<file path="src/rtl/pss_packet_gate.sv">
// Packet gate: forwards or drops framed stream beats on a level cut request,
// with selectable cut policy, framing-error detection and saturating drop statistics.
module pss_packet_gate #(
   parameter int unsigned WIDTH = 8,
   parameter int unsigned CNTW  = 16
) (
   input  logic             rst,
   input  logic             clk,
   input  logic             cut,
   input  logic [1:0]       mode,
   input  logic             clr,
   input  logic [WIDTH-1:0] i_dat,
   input  logic             i_val,
   input  logic             i_sop,
   input  logic             i_eop,
   output logic             i_rdy,
   output logic [WIDTH-1:0] o_dat,
   output logic             o_val,
   output logic             o_sop,
   output logic             o_eop,
   input  logic             o_rdy,
   output logic             lost,
   output logic             err,
   output logic             in_pkt,
   output logic [CNTW-1:0]  drop_words,
   output logic [CNTW-1:0]  drop_pkts
);

   typedef enum logic [1:0] {
      ST_IDLE = 2'd0,
      ST_PKT  = 2'd1,
      ST_DROP = 2'd2
   } state_t;

   typedef enum logic [1:0] {
      MODE_IMMEDIATE     = 2'd0,
      MODE_BOUNDARY      = 2'd1,
      MODE_TRUNCATE      = 2'd2,
      MODE_IMMEDIATE_ALT = 2'd3
   } mode_t;

   state_t            state_q, state_d;
   logic              lost_q, err_q, in_pkt_q;
   logic [CNTW-1:0]   words_q, words_d;
   logic [CNTW-1:0]   pkts_q, pkts_d;

   logic              fwd;          // beat is forwarded (else consumed and dropped)
   logic              force_eop;    // truncation closes the outbound packet on this beat
   logic              framing_err;  // orphan beat or sop without a preceding eop
   logic              pkt_loss;     // this beat is the first loss of its packet
   logic              accept;
   mode_t             mode_sel;

   assign mode_sel = mode_t'(mode);

   // Per-beat decision: a pure function of state and the inbound beat, never of o_rdy.
   always_comb begin
      // NOTE: every signal written here gets a default first, so no latch is inferred.
      fwd         = 1'b0;
      force_eop   = 1'b0;
      framing_err = 1'b0;
      pkt_loss    = 1'b0;
      state_d     = state_q;
      if (i_sop) begin
         framing_err = (state_q != ST_IDLE);
         if (cut) begin
            pkt_loss = 1'b1;
            state_d  = i_eop ? ST_IDLE : ST_DROP;
         end else begin
            fwd     = 1'b1;
            state_d = i_eop ? ST_IDLE : ST_PKT;
         end
      end else begin
         case (state_q)
            ST_PKT: begin
               if (!cut || mode_sel == MODE_BOUNDARY) begin
                  fwd     = 1'b1;
                  state_d = i_eop ? ST_IDLE : ST_PKT;
               end else if (mode_sel == MODE_TRUNCATE) begin
                  fwd       = 1'b1;
                  force_eop = 1'b1;
                  pkt_loss  = ~i_eop;
                  state_d   = i_eop ? ST_IDLE : ST_DROP;
               end else begin
                  pkt_loss = 1'b1;
                  state_d  = i_eop ? ST_IDLE : ST_DROP;
               end
            end
            ST_DROP: begin
               state_d = i_eop ? ST_IDLE : ST_DROP;
            end
            default: begin
               framing_err = 1'b1;
               state_d     = ST_IDLE;
            end
         endcase
      end
   end

   assign i_rdy  = fwd ? o_rdy : 1'b1;
   assign o_val  = i_val & fwd;
   assign o_dat  = i_dat;
   assign o_sop  = i_sop;
   assign o_eop  = i_eop | force_eop;
   assign accept = i_val & i_rdy;

   // Statistics: clear wins over a same-cycle increment; both counters stick at all-ones.
   always_comb begin
      words_d = words_q;
      pkts_d  = pkts_q;
      if (clr) begin
         words_d = '0;
         pkts_d  = '0;
      end else begin
         if (accept && !fwd && words_q != '1) begin
            words_d = words_q + 1'b1;
         end
         if (accept && pkt_loss && pkts_q != '1) begin
            pkts_d = pkts_q + 1'b1;
         end
      end
   end

   always_ff @(posedge clk or posedge rst) begin
      if (rst) begin
         state_q  <= ST_IDLE;
         lost_q   <= 1'b0;
         err_q    <= 1'b0;
         in_pkt_q <= 1'b0;
         words_q  <= '0;
         pkts_q   <= '0;
      end else begin
         // NOTE: state uses non-blocking assignments so every register samples pre-edge values.
         if (accept) begin
            state_q  <= state_d;
            in_pkt_q <= (state_d != ST_IDLE);
         end
         lost_q  <= accept & ~fwd;
         err_q   <= accept & framing_err;
         words_q <= words_d;
         pkts_q  <= pkts_d;
      end
   end

   assign lost       = lost_q;
   assign err        = err_q;
   assign in_pkt     = in_pkt_q;
   assign drop_words = words_q;
   assign drop_pkts  = pkts_q;

endmodule

</file>
<file path="config.mk">
export PLATFORM = ihp-sg13g2
export DESIGN_NAME = pss_packet_gate
export DESIGN_NICKNAME = d
export VERILOG_FILES = /design/src/rtl/pss_packet_gate.sv
export SDC_FILE = /design/constraint.sdc
export NUM_CORES = 1
export LEC_CHECK = 0
export BUFFER_PORTS_ARGS = -buffer_cell sg13g2_buf_2
export CAP_MARGIN = 40
export CORE_MARGIN = 25
export CORE_UTILIZATION = 58
export DETAILED_ROUTE_END_ITERATION = 8
export GPL_ROUTABILITY_DRIVEN = 0
export GPL_TIMING_DRIVEN = 0
export PLACE_DENSITY = 0.88
export SLEW_MARGIN = 0
export SYNTH_ARGS = -nofsm -noshare
export SYNTH_HDL_FRONTEND = slang
export SYNTH_SLANG_ARGS = --single-unit
</file>
<file path="constraint.sdc">
create_clock -name clk -period 2.69 [get_ports clk]
set_clock_uncertainty 0.15 [all_clocks]
set_input_delay 0 -clock clk [delete_from_list [all_inputs] [get_ports clk]]
set_output_delay 0 -clock clk [all_outputs]
set_load 0.05 [all_outputs]
</file>
==> results of run 1 <==
## area by class of cell
type                       instances  area share, %
multi-input combinational        183           40.4
clock buffer                       9           2.72
timing repair buffer              75           14.5
buffer                            18           2.76
clock inverter                     3          0.340
sequential                        37           37.7
inverter                          14           1.59
## metal layers
| layer | global-route usage, % | up-vias |
|---|---|---|
| Metal5 | 0 | - |
| Metal1 | - | 1081 |
| Metal3 | 9.85 | 68 |
| Metal2 | 18.6 | 911 |
| Metal4 | 0.261 | 0 |
## power by group through the flow
stage / Clock [mW] / Combinational, mW / Sequential, mW
3_3_place_gp: 0 / 0.119 / 0.778
3_5_place_dp: 0 / 0.127 / 0.778
5_1_grt: 0.281 / 0.143 / 0.769
4_1_cts: 0.254 / 0.133 / 0.769
2_1_floorplan: 0 / 0.0682 / 0.795
6_report: 0.250 / 0.132 / 0.769
## flip-flops by register name (all words and copies together) (netlist names)
| register | count |
|---|---|
| err | 1 |
| drop_words | 16 |
| drop_pkts | 16 |
| lost | 1 |
| in_pkt | 1 |
| state_q | 2 |
## cell families after synthesis
family / synth area share, %
and+or+nand+nor: 31.6
muxes: 8.25
buffers and inverters: 5.27
DFF: 45.8
xor gates and xnor gates: 2.93
AOI/OAI and AO/OA: 6.23
## placed cells by master (no fill, tap or decap), types with 8 or more instances in the layout
master	count
dfrbpq_1	37
a21oi_1	8
nor2_1	34
inv_1	17
nor4_1	10
buf_1	32
buf_4	9
nor3_1	13
buf_2	55
xnor2_1	8
nand2_1	14
nand3_1	13
mux2_1	18
nor2b_1	19
## critical path, stage by stage
cell,delay [ns]
dlygate4sd3_1,0.35
buf_2,0.12
and2_1,0.10
buf_1,0.16
a221oi_1,0.15
buf_2,0.13
buf_1,0.15
nor3_2,0.17
and4_1,0.20
mux2_1,0.15
## worst paths after layout
kind                            slack [ns]                          to  cells after the start                    from
worst max-delay path                  0.98  drop_words[10]$_DFFE_PP0P_                     10                     cut
worst min-delay path                  0.02    drop_pkts[8]$_DFFE_PP0P_                      3                     rst
worst max register to register        1.03    drop_pkts[6]$_DFFE_PP0P_                      7  state_q[1]$_DFFE_PP0P_
worst min register to register        0.17          in_pkt$_DFFE_PP0P_                      1      in_pkt$_DFFE_PP0P_
max in group asynchronous             2.05  drop_words[13]$_DFFE_PP0P_                      4                     rst
min in group clk                      0.03                    o_dat[5]                      2                i_dat[5]
## stage by stage
| stage | setup slack, ns | std cells |
|---|---|---|
| 4_1_cts | 1.01 | 339 |
| 5_1_grt | 0.860 | 339 |
| 3_5_place_dp | 1.06 | 321 |
| 3_3_place_gp | 1.08 | 306 |
| 6_report | 0.981 | 339 |
| 2_1_floorplan | 1.09 | 252 |
## synth_stat cells, drive strengths merged
master | instances | area share [%]
mux2 | 18 | 8.2
buf | 18 | 3.3
a21o | 4 | 1.3
and2 | 6 | 1.4
nor3 | 14 | 3.4
and3 | 6 | 1.9
a221oi | 6 | 2.2
nand3b | 1 | 0.32
and4 | 6 | 2.2
nand4 | 6 | 1.6
inv | 14 | 1.9
nand2 | 14 | 2.6
or4 | 1 | 0.37
nor2 | 34 | 6.2
xnor2 | 8 | 2.9
a21oi | 8 | 1.8
dfrbpq | 37 | 46
nor4 | 11 | 3.3
o21ai | 4 | 0.92
nand2b | 4 | 0.92
nand3 | 13 | 3.0
nor2b | 19 | 4.4
==> flow_summary_export.csv, run 1 <==
group,metric,value,unit
floorplanning,dieArea,0.0176,mm^2
clocking,clk_pin_slew_worst_paths,0.04,ns
sta,tns,0,ns
finish,n_fill_cell,287,
clocking,cts_root_buffer,"buf_4",
worst_setup_path,crit_required,2.65,ns
clocking,cts_setup_buffers,0,
synth,ys_seq_area_share,45.8,%
worst_setup_path,crit_fanout,8,
placed_design,placed_area,0.00456,mm^2
finish,final-seq-area,0.00181,mm^2
power_and_ir_drop,ir_worst_vdd,1.91,mV
floorplanning,fp.dieH,133,um
global_route,overflow,0,
finish,antenna-diode-count,0,
floorplanning,die_x,133,um
floorplanning,start_util,60.8,%
clocking,hold_buffers,6,
clocking,clock_latency,0.22,ns
sta,final_max_slew_viol_count,0,
finish,multi_input_area,0.00194,mm^2
global_route,grt_pass1_vias,2037,
clocking,cts_buffers,9,
worst_setup_path,end_kind,"register",
power_and_ir_drop,p_leak,137,nW
sta,finalSetupViolCount,0,
floorplanning,pin_count,65,
sta,slew_headroom,84.2,%
run,maxCapViolCount,0,
finish,post-route-util,73.7,%
worst_setup_path,cp.arrival,1.67,ns
placed_design,hpwl,6.84,mm
global_route,antenna_found_initial,0,
power_and_ir_drop,clkPwrFrac,21.7,%
routing,dr_wl_metal4,353,um
routing,vias_per_cell,6.08,
routing,first_pass_iters,4,
hold_path,hp-class,"input pin to asynchronous set/reset pin",
floorplanning,fp-row-count,21,
clocking,cts_tree,"done",
routing,wl_metal3,3.43,mm
synth,synth.cell_area,0.00396,mm^2
power_and_ir_drop,swShare,19.0,%
routing,wl_per_cell,25.4,um
synth,synth_cell_type_count,25,
sta,post-route-min-period,1.71,ns
synth,syn-num-nets,270,
clocking,cts_max_path_buffers,2,
routing,drc_errors,0,
placed_design,numPortBuffers,54,
power_and_ir_drop,seqPwrFrac,66.8,%
synth,netlist_instances,252,
sta,hold_slack,0.0231,ns
outcome,status,"finished, final reports clean",
sta,max_freq,585,MHz
sta,rsz0062_at_grt,"false",
sta,min_period_over_period,63.5,%
synth,ys_ff_latch,37,
finish,drive_gt1_share,19.5,%
sta,finalHoldViolCount,0,
finish,area_growth,21.3,%
floorplanning,fp.coreArea,0.00652,mm^2
routing,ant_nets,0,
power_and_ir_drop,p_comb_share,11.5,%
power_and_ir_drop,power.total,1.15,mW
finish,final_area,0.00480,mm^2
clocking,clock-sinks,37,
global_route,gr-usage-all-layers,6.91,%
worst_setup_path,critPathKind,"input pin to register",
synth,ys_warn_count,1,
global_route,grt_max_degree,9,
global_route,grt_pass1_wl,13.6,mm
clocking,cts_max_level,3,
power_and_ir_drop,switchingPower,219,uW
finish,final_nets,356,
sta,worst_slew_pin_slew,0.397,ns
clocking,cts_resized,0,
power_and_ir_drop,internal_power,932,uW
power_and_ir_drop,power_per_cell_area,240,mW/mm^2
routing,drt_wl_total,8.61,mm
synth,avgSynthCellArea,15.7,um^2
worst_setup_path,crit_path_start_kind,"input pin",
routing,drtIter0Drc,159,
routing,top_layer,"Metal4",
floorplanning,n_tap_cell,0,
routing,vias,2060,
routing,metal2_length,4.82,mm
sta,drv_fanout,0,
(Power assumes the default switching activity.)
==> run 2, diff against run 1 <==
--- a/config.mk
+++ b/config.mk
@@ -8,11 +8,11 @@
 export BUFFER_PORTS_ARGS = -buffer_cell sg13g2_buf_2
 export CAP_MARGIN = 40
 export CORE_MARGIN = 25
-export CORE_UTILIZATION = 58
+export CORE_UTILIZATION = 54
 export DETAILED_ROUTE_END_ITERATION = 8
 export GPL_ROUTABILITY_DRIVEN = 0
 export GPL_TIMING_DRIVEN = 0
-export PLACE_DENSITY = 0.88
+export PLACE_DENSITY = 0.83
 export SLEW_MARGIN = 0
 export SYNTH_ARGS = -nofsm -noshare
 export SYNTH_HDL_FRONTEND = slang
==> constraint.sdc (replaced) <==
create_clock -name clk -period 1.6 [get_ports clk]
set_clock_uncertainty 0.15 [all_clocks]
set_input_delay 0 -clock clk [delete_from_list [all_inputs] [get_ports clk]]
set_output_delay 0 -clock clk [all_outputs]
set_load 0.05 [all_outputs]
==> flow_summary_export.csv, run 2 (synthesis gave the netlist of run 1 again) <==
group,metric,value,unit
sta,post-route-min-period,1.51,ns
placed_design,hpwl,6.89,mm
routing,vias,2095,
sta,setup_ws,0.0929,ns
floorplanning,fp.dieH,136,um
routing,drc_errors,0,
global_route,grt_pass1_vias,2097,
floorplanning,start_util,56.1,%
finish,final_nets,362,
sta,finalSetupViolCount,0,
sta,worst_slew_pin_slew,0.256,ns
floorplanning,pin_count,65,
worst_setup_path,cp.arrival,1.47,ns
clocking,cts_max_path_buffers,2,
worst_setup_path,crit_fanout,8,
worst_setup_path,critPathKind,"register to register",
finish,drive_gt1_share,22.3,%
global_route,gr-usage-all-layers,6.86,%
floorplanning,n_tap_cell,0,
worst_setup_path,crit_required,1.56,ns
placed_design,pre_cts_ws,-0.0493,ns
sta,max_freq,664,MHz
power_and_ir_drop,p_leak,162,nW
power_and_ir_drop,ir_worst_vdd,3.25,mV
global_route,overflow,0,
global_route,grt_max_degree,9,
sta,drv_fanout,0,
routing,first_pass_iters,4,
clocking,clk_pin_slew_worst_paths,0.04,ns
routing,metal2_length,4.76,mm
placed_design,numPortBuffers,54,
worst_setup_path,end_kind,"register",
routing,wl_metal3,4.07,mm
global_route,grt_pass1_wl,13.9,mm
run,maxCapViolCount,0,
global_route,antenna_found_initial,0,
clocking,clock-sinks,37,
routing,ant_nets,0,
finish,final_common_cell,"buf_2",
floorplanning,fp.coreArea,0.00707,mm^2
sta,finalHoldViolCount,0,
routing,dr_wl_metal4,194,um
hold_path,hp-class,"input pin to register",
finish,antenna-diode-count,0,
sta,slew_headroom,89.8,%
clocking,cts_root_buffer,"buf_4",
worst_setup_path,crit_path_start_kind,"register",
floorplanning,dieArea,0.0184,mm^2
floorplanning,fp-row-count,22,
clocking,clock_latency,0.22,ns
routing,drtIter0Drc,111,
outcome,status,"finished, final reports clean",
clocking,cts_buffers,9,
sta,tns,0,ns
clocking,cts_tree,"done",
sta,min_period_over_period,94.2,%
power_and_ir_drop,power_per_cell_area,395,mW/mm^2
finish,post-route-util,69.7,%
sta,final_max_slew_viol_count,0,
routing,drt_wl_total,9.03,mm
floorplanning,die_x,136,um
routing,vias_per_cell,6.07,
finish,area_growth,24.3,%
routing,wl_per_cell,26.2,um
finish,layout_common_cells,"58 x buf_2, 36 x dfrbpq_1, 34 x nor2_1",
clocking,cts_max_level,3,
[run 2: layout make-up]
class / count / area [um^2]
timing repair buffer: 81 / 762
multi-input combinational: 183 / 1990
buffer: 18 / 132
clock buffer: 9 / 131
inverter: 14 / 76.2
clock inverter: 3 / 16.3
sequential: 37 / 1810
fill: 332 / 2140
[run 2: metrics by stage]
stage	total power [mW]	hold slack (ns)	std cells	area, um^2
final	1.95	0.0234	345	4920
after global routing	2.01	0.0294	345	4920
after CTS	1.96	0.0163	340	4840
after detailed placement	1.52	0.0321	320	4550
after global placement	1.51	0.0320	306	4450
after floorplan	1.45	-0.0198	252	3960
[run 2: power breakdown]
part	total, mW	internal [mW]	switching, mW
clock network	0.424	0.212	0.213
logic	0.228	0.0815	0.146
registers	1.29	1.28	0.0154
total	1.95	1.57	0.374
[run 2: path summary, 6_finish.rpt]
kind                       slack [ns]                      start                         end  depth (start not counted)
max                              0.09     state_q[0]$_DFFE_PP0P_    drop_pkts[8]$_DFFE_PP0P_                          7
min                              0.02                      o_rdy               err$_DFF_PP0_                          4
max reg2reg                      0.09     state_q[0]$_DFFE_PP0P_    drop_pkts[8]$_DFFE_PP0P_                          7
min reg2reg                      0.17  drop_pkts[15]$_DFFE_PP0P_   drop_pkts[15]$_DFFE_PP0P_                          2
max in group asynchronous        0.49                        rst  drop_words[14]$_DFFE_PP0P_                          5
min in group asynchronous        0.25                        rst   drop_words[9]$_DFFE_PP0P_                          3
[run 2: worst max-delay path, stage by stage (launching register included)]
cell and delay, ns:
dfrbpq_1 0.24, nand2b_1 0.12, nor2b_1 0.14, a21oi_2 0.10
buf_1 0.11, buf_2 0.14, nor4_2 0.19, mux2_1 0.20
[run 2: what timing repair did]
item / in CTS / in global routing
setup endpoints to repair: 5 / 18
hold buffers: 7 / 0
setup buffers: 1 / 5
gates resized for setup: 3 / 7
pin swaps: 0 / 3
endpoints found under the hold margin: 11 / 0
[run 2: routing by layer]
metal / vias up / track usage [%] / share of wire [%]
Metal2: 964 / 17.3 / 53
Metal1: 1086 / - / -
Metal5: - / 0 / 0
Metal3: 45 / 10.8 / 45
Metal4: 0 / 0 / 2.1
==> run 3, diff against run 2 <==
--- a/config.mk
+++ b/config.mk
@@ -12,6 +12,7 @@
 export DETAILED_ROUTE_END_ITERATION = 8
 export GPL_ROUTABILITY_DRIVEN = 0
 export GPL_TIMING_DRIVEN = 0
+export HOLD_SLACK_MARGIN = 0.12
 export PLACE_DENSITY = 0.83
 export SLEW_MARGIN = 0
 export SYNTH_ARGS = -nofsm -noshare
==> flow_summary_export.csv, run 3 (synthesis gave the netlist of run 1 again) <==
group,metric,value,unit
finish,final_common_cell,"buf_2",
floorplanning,die_x,136,um
worst_setup_path,crit_required,1.54,ns
sta,rsz0062_at_grt,"true",
power_and_ir_drop,ir_worst_vdd,4.19,mV
routing,first_pass_iters,4,
floorplanning,dieArea,0.0184,mm^2
routing,vias_per_cell,6.27,
global_route,gr-usage-all-layers,7.58,%
finish,n_fill_cell,287,
floorplanning,fp-row-count,22,
routing,drt_wl_total,10.1,mm
global_route,grt_pass1_vias,2175,
hold_path,worstHoldPathCells,5,
floorplanning,fp.dieH,136,um
sta,slew_headroom,89.1,%
hold_path,hp-class,"input pin to register",
sta,max_freq,635,MHz
clocking,cts_tree,"done",
floorplanning,fp.coreArea,0.00707,mm^2
placed_design,hpwl,6.89,mm
finish,final_area,0.00523,mm^2
routing,drc_errors,0,
power_and_ir_drop,internal_power,1.60,mW
power_and_ir_drop,clkPwrFrac,21.5,%
power_and_ir_drop,switchingPower,385,uW
global_route,overflow,0,
routing,wl_metal3,4.23,mm
sta,drv_fanout,0,
worst_setup_path,regToRegEndpoint,"drop_pkts[6]$_DFFE_PP0P_",
sta,finalSetupViolCount,0,
worst_setup_path,crit_buf_inv,4,
placed_design,numPortBuffers,54,
worst_setup_path,crit_path_start_kind,"input pin",
routing,ant_nets,0,
floorplanning,start_util,56.1,%
clocking,clk_pin_slew_worst_paths,0.04,ns
power_and_ir_drop,seqPwrFrac,65.3,%
worst_setup_path,crit_end,"err$_DFF_PP0_",
floorplanning,n_tap_cell,0,
global_route,antenna_found_initial,0,
worst_setup_path,crit_slowest_cell,"dlygate4sd3_1",
routing,wl_per_cell,27.7,um
routing,vias,2282,
worst_setup_path,r2r_start,"drop_pkts[3]$_DFFE_PP0P_",
worst_setup_path,worst_path_most_repeated_cell,"dlygate4sd3_1",
clocking,cts_root_buffer,"buf_4",
clocking,cts_max_path_buffers,2,
power_and_ir_drop,swShare,19.4,%
finish,antenna-diode-count,0,
finish,post-route-util,74.0,%
placed_design,placed_area,0.00455,mm^2
clocking,clock_latency,0.22,ns
sta,hold_slack,0.121,ns
routing,drtIter0Drc,168,
hold_path,min_from,"cut",
finish,layout_common_cells,"57 x buf_2, 35 x buf_1, 34 x nor2_1",
global_route,grt_max_degree,9,
sta,post-route-min-period,1.58,ns
sta,finalHoldViolCount,0,
clocking,cts_buffers,9,
clocking,clock-sinks,37,
worst_setup_path,path_delay_family,"buffers and inverters",
routing,metal2_length,5.09,mm
routing,dr_wl_metal4,742,um
sta,final_max_slew_viol_count,0,
outcome,status,"finished, final reports clean",
worst_setup_path,cp.arrival,1.52,ns
clocking,cts_max_level,3,
power_and_ir_drop,p_leak,154,nW
worst_setup_path,critPathKind,"input pin to register",
worst_setup_path,end_kind,"register",
floorplanning,pin_count,65,
run,maxCapViolCount,0,
worst_setup_path,crit_fanout,5,
worst_setup_path,rrSetupSlack,0.05,ns
global_route,grt_pass1_wl,15.1,mm
power_and_ir_drop,power.total,1.98,mW
worst_setup_path,reg2reg_depth,7,
finish,area_growth,32.1,%
power_and_ir_drop,p_comb_share,13.2,%
power_and_ir_drop,power_per_cell_area,379,mW/mm^2
finish,final_nets,381,
finish,drive_gt1_share,22.8,%
worst_setup_path,cp.depth,8,
sta,min_period_over_period,98.5,%
sta,worst_slew_pin_slew,0.273,ns
worst_setup_path,worstSetupStartpoint,"mode[0]",
worst_setup_path,slowest_delay,0.39,ns
worst_setup_path,crit_chain,"dlygate4sd3_1, buf_2, xnor2_1, buf_1, o21ai_1, a21o_2, dlygate4sd3_1, nor3_1",
==> run 3: cell count changes in the layout (fill, tap and decap cells not counted) <==
cell | before | now
inv_1 | 17 | 16
buf_1 | 33 | 35
a21oi_2 | 1 | 0
a21o_2 | 0 | 1
nor2b_1 | 19 | 18
a21oi_1 | 7 | 8
dfrbpq_2 | 1 | 5
nor2b_2 | 0 | 1
dfrbpq_1 | 36 | 32
buf_4 | 10 | 11
dlygate4sd3_1 | 7 | 24
a21o_1 | 4 | 3
inv_2 | 0 | 1
buf_2 | 58 | 57
==> run 3: power by group through the flow <==
stage / combinational [mW] / sequential, mW / clock (mW)
3_5_place_dp: 0.213 / 1.31 / 0
6_report: 0.261 / 1.29 / 0.425
4_1_cts: 0.251 / 1.29 / 0.436
3_3_place_gp: 0.200 / 1.31 / 0
2_1_floorplan: 0.115 / 1.34 / 0
5_1_grt: 0.280 / 1.30 / 0.475
==> run 3: layout make-up <==
type	count	area [um^2]	share of cell area [%]
clock buffer	9	131	2.50
clock inverter	3	16.3	0.312
timing repair buffer	100	1060	20.3
buffer	18	132	2.53
multi-input combinational	183	1990	38.1
sequential	37	1820	34.8
inverter	14	78.0	1.49
==> run 3: worst min path at each step <==
stage                           endpoint  slack, ns
2_1_floorplan     state_q[0]$_DFFE_PP0P_      -0.02
3_3_place_gp                    o_dat[0]       0.03
3_5_place_dp                    o_dat[3]       0.03
4_1_cts        drop_pkts[14]$_DFFE_PP0P_       0.13
5_1_grt           state_q[0]$_DFFE_PP0P_       0.12
6_report          state_q[0]$_DFFE_PP0P_       0.12
==> run 3: layer usage <==
metal	GRT usage, %	up-vias	share of wire [%]
Metal5	0	-	0
Metal4	0.486	0	7.4
Metal3	11.0	121	42
Metal2	19.9	1038	51
Metal1	-	1123	-
==> run 3: per-stage QoR <==
step,setup slack [ns],TNS [ns],instances
floorplan,0.00314,0,252
detailed placement,-0.0493,-0.0814,320
CTS,0.00639,0,357
global route,-0.0434,-0.0846,364
finish,0.0240,0,364
global placement,-0.00333,-0.00633,306
==> run 3: timing repair <==
item,CTS,global route
hold buffers,24,0
hold endpoints to repair,34,0
setup buffers,1,7
pin swaps,0,6
resized for setup,3,14
setup endpoints to repair,5,19
==> run 3: worst reg2reg max path: stages (launching register included) <==
cell and delay, ns:
dfrbpq_2 0.21, and4_1 0.18, nand3_1 0.17, buf_1 0.12
nor4_2 0.20, buf_4 0.19, nor4_1 0.07, mux2_1 0.14
